### src/rtl/block_sync_multilane_fsm.sv
// block_sync_multilane_fsm: per-lane sync-header lock machines with slip, post-slip blanking,
// selectable index recovery on loss of lock and an aggregate all-lanes-locked flag.
module block_sync_multilane_fsm #(
  parameter int N_LANES        = 20,
  parameter int NB_CODED_BLOCK = 66,
  parameter int NB_INDEX       = $clog2(NB_CODED_BLOCK),
  parameter int MAX_WINDOW     = 1024,
  parameter int NB_WINDOW_CNT  = $clog2(MAX_WINDOW) + 1,
  parameter int NB_INVALID_CNT = $clog2(MAX_WINDOW) + 1,
  parameter int NB_SLIP_WAIT   = 4
) (
  input  logic                         i_clock,
  input  logic                         i_reset,
  input  logic                         i_enable,
  input  logic                         i_valid,
  input  logic [N_LANES-1:0]           i_signal_ok,
  input  logic [N_LANES-1:0]           i_sh_valid,
  input  logic [NB_WINDOW_CNT-1:0]     i_unlock_window,
  input  logic [NB_WINDOW_CNT-1:0]     i_lock_window,
  input  logic [NB_INVALID_CNT-1:0]    i_invalid_limit,
  input  logic [NB_SLIP_WAIT-1:0]      i_slip_wait,
  input  logic                         i_restart_mode,
  output logic [N_LANES*NB_INDEX-1:0]  o_block_index,
  output logic [N_LANES-1:0]           o_block_lock,
  output logic [N_LANES-1:0]           o_slip,
  output logic                         o_all_lock
);
  typedef enum logic [1:0] {SEARCH, SLIP_WAIT, LOCKED} state_t;
  localparam logic [NB_INDEX-1:0] IDX_MAX = NB_INDEX'(NB_CODED_BLOCK - 1);
  logic sample;
  logic [NB_WINDOW_CNT-1:0] unlock_lim, lock_lim;
  logic [NB_INVALID_CNT-1:0] inv_lim;
  assign sample     = i_enable && i_valid;
  assign unlock_lim = (i_unlock_window == '0) ? NB_WINDOW_CNT'(1) : i_unlock_window;
  assign lock_lim   = (i_lock_window == '0) ? NB_WINDOW_CNT'(1) : i_lock_window;
  assign inv_lim    = (i_invalid_limit == '0) ? NB_INVALID_CNT'(1) : i_invalid_limit;
  assign o_all_lock = &o_block_lock;
  for (genvar k = 0; k < N_LANES; k++) begin : g_lane
    state_t state_q, state_d;
    logic [NB_INDEX-1:0] idx_q, idx_d, idx_inc;
    logic [NB_WINDOW_CNT-1:0] win_q, win_d, win_inc;
    logic [NB_INVALID_CNT-1:0] inv_q, inv_d, inv_inc;
    logic [NB_SLIP_WAIT-1:0] blank_q, blank_d;
    logic lock_q, lock_d, slip_q, slip_d;
    always_comb begin
      idx_inc = (idx_q == IDX_MAX) ? '0 : idx_q + 1'b1;
      win_inc = (&win_q) ? win_q : win_q + 1'b1;
      inv_inc = (&inv_q || i_sh_valid[k]) ? inv_q : inv_q + 1'b1;
      state_d = state_q;
      idx_d   = idx_q;
      win_d   = win_q;
      inv_d   = inv_q;
      blank_d = blank_q;
      lock_d  = lock_q;
      slip_d  = 1'b0;
      if (sample) begin
        case (state_q)
          SEARCH: begin
            win_d = win_inc;
            if (!i_sh_valid[k]) begin
              idx_d   = idx_inc;
              slip_d  = 1'b1;
              win_d   = '0;
              inv_d   = '0;
              blank_d = i_slip_wait;
              state_d = (i_slip_wait == '0) ? SEARCH : SLIP_WAIT;
            end else if (win_inc >= unlock_lim) begin
              state_d = LOCKED;
              lock_d  = 1'b1;
              win_d   = '0;
              inv_d   = '0;
            end
          end
          SLIP_WAIT: begin
            blank_d = blank_q - 1'b1;
            if (blank_q < NB_SLIP_WAIT'(2)) begin
              state_d = SEARCH;
              blank_d = '0;
              win_d   = '0;
              inv_d   = '0;
            end
          end
          default: begin
            win_d = win_inc;
            inv_d = inv_inc;
            // unlock takes priority over a window rollover on the same sample
            if (inv_inc >= inv_lim) begin
              lock_d  = 1'b0;
              slip_d  = 1'b1;
              idx_d   = i_restart_mode ? idx_inc : '0;
              win_d   = '0;
              inv_d   = '0;
              blank_d = i_slip_wait;
              state_d = (i_slip_wait == '0) ? SEARCH : SLIP_WAIT;
            end else if (win_inc >= lock_lim) begin
              win_d = '0;
              inv_d = '0;
            end
          end
        endcase
      end
    end
    always_ff @(posedge i_clock) begin
      if (i_reset || !i_signal_ok[k]) begin
        state_q <= SEARCH;
        idx_q   <= '0;
        win_q   <= '0;
        inv_q   <= '0;
        blank_q <= '0;
        lock_q  <= 1'b0;
        slip_q  <= 1'b0;
      end else begin
        state_q <= state_d;
        idx_q   <= idx_d;
        win_q   <= win_d;
        inv_q   <= inv_d;
        blank_q <= blank_d;
        lock_q  <= lock_d;
        slip_q  <= slip_d;
      end
    end
    assign o_block_index[k*NB_INDEX +: NB_INDEX] = idx_q;
    assign o_block_lock[k] = lock_q;
    assign o_slip[k]       = slip_q;
  end
endmodule

### config.mk
export PLATFORM = ihp-sg13g2
export DESIGN_NAME = block_sync_multilane_fsm
export DESIGN_NICKNAME = d
export VERILOG_FILES = /design/src/rtl/block_sync_multilane_fsm.sv
export SDC_FILE = /design/constraint.sdc
export NUM_CORES = 2
export LEC_CHECK = 0
export BUFFER_PORTS_ARGS = -buffer_cell sg13g2_buf_4
export CAP_MARGIN = 20
export CELL_PAD_IN_SITES_DETAIL_PLACEMENT = 0
export CELL_PAD_IN_SITES_GLOBAL_PLACEMENT = 2
export CORE_ASPECT_RATIO = 1.75
export CORE_UTILIZATION = 44
export CTS_BUF_LIST = sg13g2_buf_8
export CTS_CLUSTER_DIAMETER = 100
export DETAILED_ROUTE_END_ITERATION = 16
export MAX_ROUTING_LAYER = Metal4
export PLACE_DENSITY_LB_ADDON = 0.08
export SYNTH_ARGS = -nofsm -noshare
export SYNTH_HDL_FRONTEND = slang
export SYNTH_SLANG_ARGS = --single-unit
### constraint.sdc
create_clock -name i_clock -period 4.7 [get_ports i_clock]
set_input_delay 0 -clock i_clock [delete_from_list [all_inputs] [get_ports i_clock]]
set_output_delay 0 -clock i_clock [all_outputs]
set_load 0.01 [all_outputs]
==> qor.txt <==
delay-heaviest family, CP -> simple AND/OR/NAND/NOR gates
nets -> 10986
hold path cells -> 3
fin crit period -> 3.72 ns
CP bufs+invs -> 2
hold path startpoint -> i_reset
Final Power -> 0.0136 W
DR iter-0 viols -> 6820
FF-to-FF End -> g_lane[8].win_q[6]
CTS max path bufs -> 3
DIE AREA -> 0.343 mm²
Starting Density -> 44.3%
Synth Warn # -> 1
total grt overflow -> 0
power share of the clock group -> 26.8%
CTS tree -> done
CP Data Arrival Time -> 4.04 ns
IO Pins -> 263
Worst-path clk slew -> 0.04 ns
GRT Total Usage -> 20.2%
via count -> 77436
H-Tree Depth -> 4
Setup Skew -> 0.0227 ns
Site Rows -> 191
pins over their fanout limit -> 1
Critical Path Max Stage Delay -> 0.49 ns
vias in the first global route -> 71167
DRC viols -> 0
first-pass GRT wire length -> 576000 µm
RR Startpoint -> g_lane[8].inv_q[1]
RSZ-0062 raised after global routing -> false
Worst Path Max Fanout -> 8
Hold Crit Endpoint -> g_lane[18].idx_q[5]
#FFs+latches synth -> 740
core area -> 0.299 mm²
sequential share of power -> 63.0%
Internal -> 0.0107 W
critical path type -> flip-flop to flip-flop
cts repair resizes -> 0
Worst setup SP type -> flip-flop
hpwl dp -> 325000 µm
Worst Hold Class -> input port to flip-flop
WL per Instance -> 36.9 µm
share of layout cells above drive strength 1 -> 4.88%
fin crit share -> 79.1%
Slew headroom -> 38.8%
number of detailed-route iterations in the first pass -> 6
fmax -> 269 MHz
Critical-path top delay cell -> o21ai_1
total placed cells including tap cells -> 10737
r2r setup slk -> 0.98 ns
Critical Path RT -> 5.02 ns
largest net degree at the start of global routing -> 17
sequential area share after synthesis -> 27.3%
cell-by-cell trace of the critical path -> nand3b_1 -> buf_1 -> or4_1 -> o21ai_1 -> nand3_1 -> nor4_2 -> and3_1 -> a221oi_1 -> nand4_1 -> nand4_1 -> o21ai_1 -> buf_1 -> nor3_1
Worst IR Drop VDD -> 4.64 mV
pwr dens -> 103 mW/mm²
TAP cells -> 0
initial antenna violation count -> 16
ANT nets after route -> 0
Mean Syn Cell Area -> 12.2 µm²
post-synthesis cell area -> 0.133 mm²
max_cap viols -> 0
P&R area growth vs syn -> -0.697%
Combinational Power Share -> 10.2%
Die H -> 761 µm
final hold viol count -> 0
worst r2r path cells -> 13
Slew @ Worst Pin -> 1.53 ns
clock insertion delay at the later pin of the skew report -> 0.46 ns
Leak -> 10700 nW
nature of the critical path endpoint -> flip-flop
Clock Sinks -> 740
failing checks -> max-fanout violations
Buffers on Ports -> 262
max-slew violation count -> 0
via/cell ratio -> 7.10
Finished Layout Cells -> 10912
Fin Setup TNS -> 0 ns
net load switching power -> 0.00290 W
Post-CTS Setup Bufs -> 0
CTS buffer count -> 111
die span in x -> 450 µm
Cells after Synth -> 10849
status -> finished, violations left
total wire length -> 403000 µm
final setup vio count -> 0
switching share of power -> 21.3%
Netlist cell types -> 41
root buf cell -> buf_8
routability cong. -> 0.660
[state kept, by name, indices dropped and copies added, names as in the netlist]
| name | cells |
|---|---|
| g_lane.slip_q | 20 |
| g_lane.idx_q | 140 |
| g_lane.state_q | 40 |
| g_lane.blank_q | 80 |
| g_lane.lock_q | 20 |
| g_lane.inv_q | 220 |
| g_lane.win_q | 220 |
[synth_stat cells]
cell	n	area [µm²]
o21ai_1	1164	10600
nor4_2	36	784
and4_1	70	1020
nor3_1	447	4060
mux2_1	98	1780
xnor2_1	48	697
and2_1	254	2300
inv_2	3	21.8
nand2_2	10	109
a221oi_1	286	4150
nor3_2	41	670
buf_1	856	6210
dfrbpq_1	740	36300
nor2_1	997	7240
a21oi_2	17	247
nand3b_1	93	1180
xor2_1	32	464
or2_1	184	1670
nand3_1	454	4120
nor2_2	23	250
tiehi	1	7.26
nor2b_1	150	1360
and3_2	1	12.7
or4_1	90	1310
buf_8	124	2920
or2_2	1	10.9
nor4_1	143	1560
a21oi_1	1030	9340
nand2b_2	1	14.5
nand2_1	873	6340
inv_1	480	2610
nand4_1	240	2610
and3_1	83	1050
buf_2	582	5280
buf_16	2	90.7
buf_4	349	5070
nand2b_1	243	2200
or3_1	77	978
nor2b_2	2	25.4
a22oi_1	290	3150
a21o_1	234	2970
[worst min-delay path, cell delays in order]
cell and delay, ns:
buf_4 0.20, nand2b_1 0.18, a21oi_1 0.05
[worst max path at each step]
stage                       start                  to  slack (ns)  cells after the start
5_1_grt        g_lane[8].inv_q[1]  g_lane[8].win_q[4]        0.74                     13
2_1_floorplan  g_lane[8].inv_q[7]  g_lane[8].win_q[3]        2.54                     20
4_1_cts        g_lane[8].inv_q[1]  g_lane[8].win_q[3]        0.98                     13
3_3_place_gp   i_invalid_limit[3]  g_lane[5].win_q[1]        0.99                     14
3_5_place_dp   i_invalid_limit[3]  g_lane[1].idx_q[5]        0.92                     14
6_report       g_lane[8].inv_q[1]  g_lane[8].win_q[6]        0.98                     13
[cell usage in the layout (no fill, tap or decap), types with 150 or more instances in the layout]
cell      instances
buf_4           264
nand2_1         873
nor2_1          997
nor2b_1         150
nor3_1          447
a22oi_1         290
tiehi           740
nand4_1         240
and2_1          254
a221oi_1        286
or2_1           184
inv_1           483
buf_1           781
a21o_1          234
a21oi_1        1030
nand2b_1        243
nand3_1         454
dfrbpq_1        740
o21ai_1        1164
[layer usage]
layer   up-vias  GRT usage [%]  routed length, µm
Metal1    36946              -                  -
Metal4        0           2.16              38000
Metal5        -              -                  0
Metal2    36619           37.3             202000
Metal3     3871           21.1             163000
[final cells by class]
| class | count | area [µm²] |
|---|---|---|
| fillers | 19573 | 168000 |
| clock buffers | 114 | 2690 |
| clock inverters | 5 | 34.5 |
| diodes | 2 | 10.9 |
| multi-input cells | 7712 | 74200 |
| repair buffers | 1116 | 10600 |
| flip-flops and latches | 740 | 36300 |
| inverters | 483 | 2630 |
| tie cells | 740 | 5370 |
[power by group through the flow]
stage | Sequential, W | Clock, W | Combinational [W]
after floorplan | 0.00865 | 0 | 0.000894
after global placement | 0.00867 | 0 | 0.00135
after detailed placement | 0.00867 | 0 | 0.00136
after CTS | 0.00857 | 0.00369 | 0.00139
after global routing | 0.00856 | 0.00396 | 0.00154
final | 0.00857 | 0.00365 | 0.00139
[cells by family (layout without fill, tap and decap cells)]
group           count (synthesis)  count (layout)  share of synthesized area (%)
mux                            98              98                           1.34
simple gates                 4513            4513                           30.8
compound gates               3021            3021                           22.9
other cells                     1             742                        0.00547
xor+xnor                       80              80                          0.875
buf+inv                      2396            1718                           16.7
flops                         740             740                           27.3
[what timing repair did]
action | CTS | global route
endpoints found under the hold margin | 427 | 0
hold buffers | 54 | 0
endpoints found under the setup margin | 0 | 0
[through the flow]
step / worst slack (ns) / cell area [µm²] / hold WS (ns) / utilization (%)
final: 0.984 / 132000 / 0.0401 / 44.0
after CTS: 0.982 / 132000 / 0.00564 / 44.0
after global routing: 0.739 / 132000 / 0.0130 / 44.0
after floorplan: 2.54 / 138000 / 0.173 / -
after detailed placement: 0.915 / 128000 / 0.200 / 42.8
after global placement: 0.990 / 128000 / 0.206 / 42.8
Power figures use the tool's default switching activity.
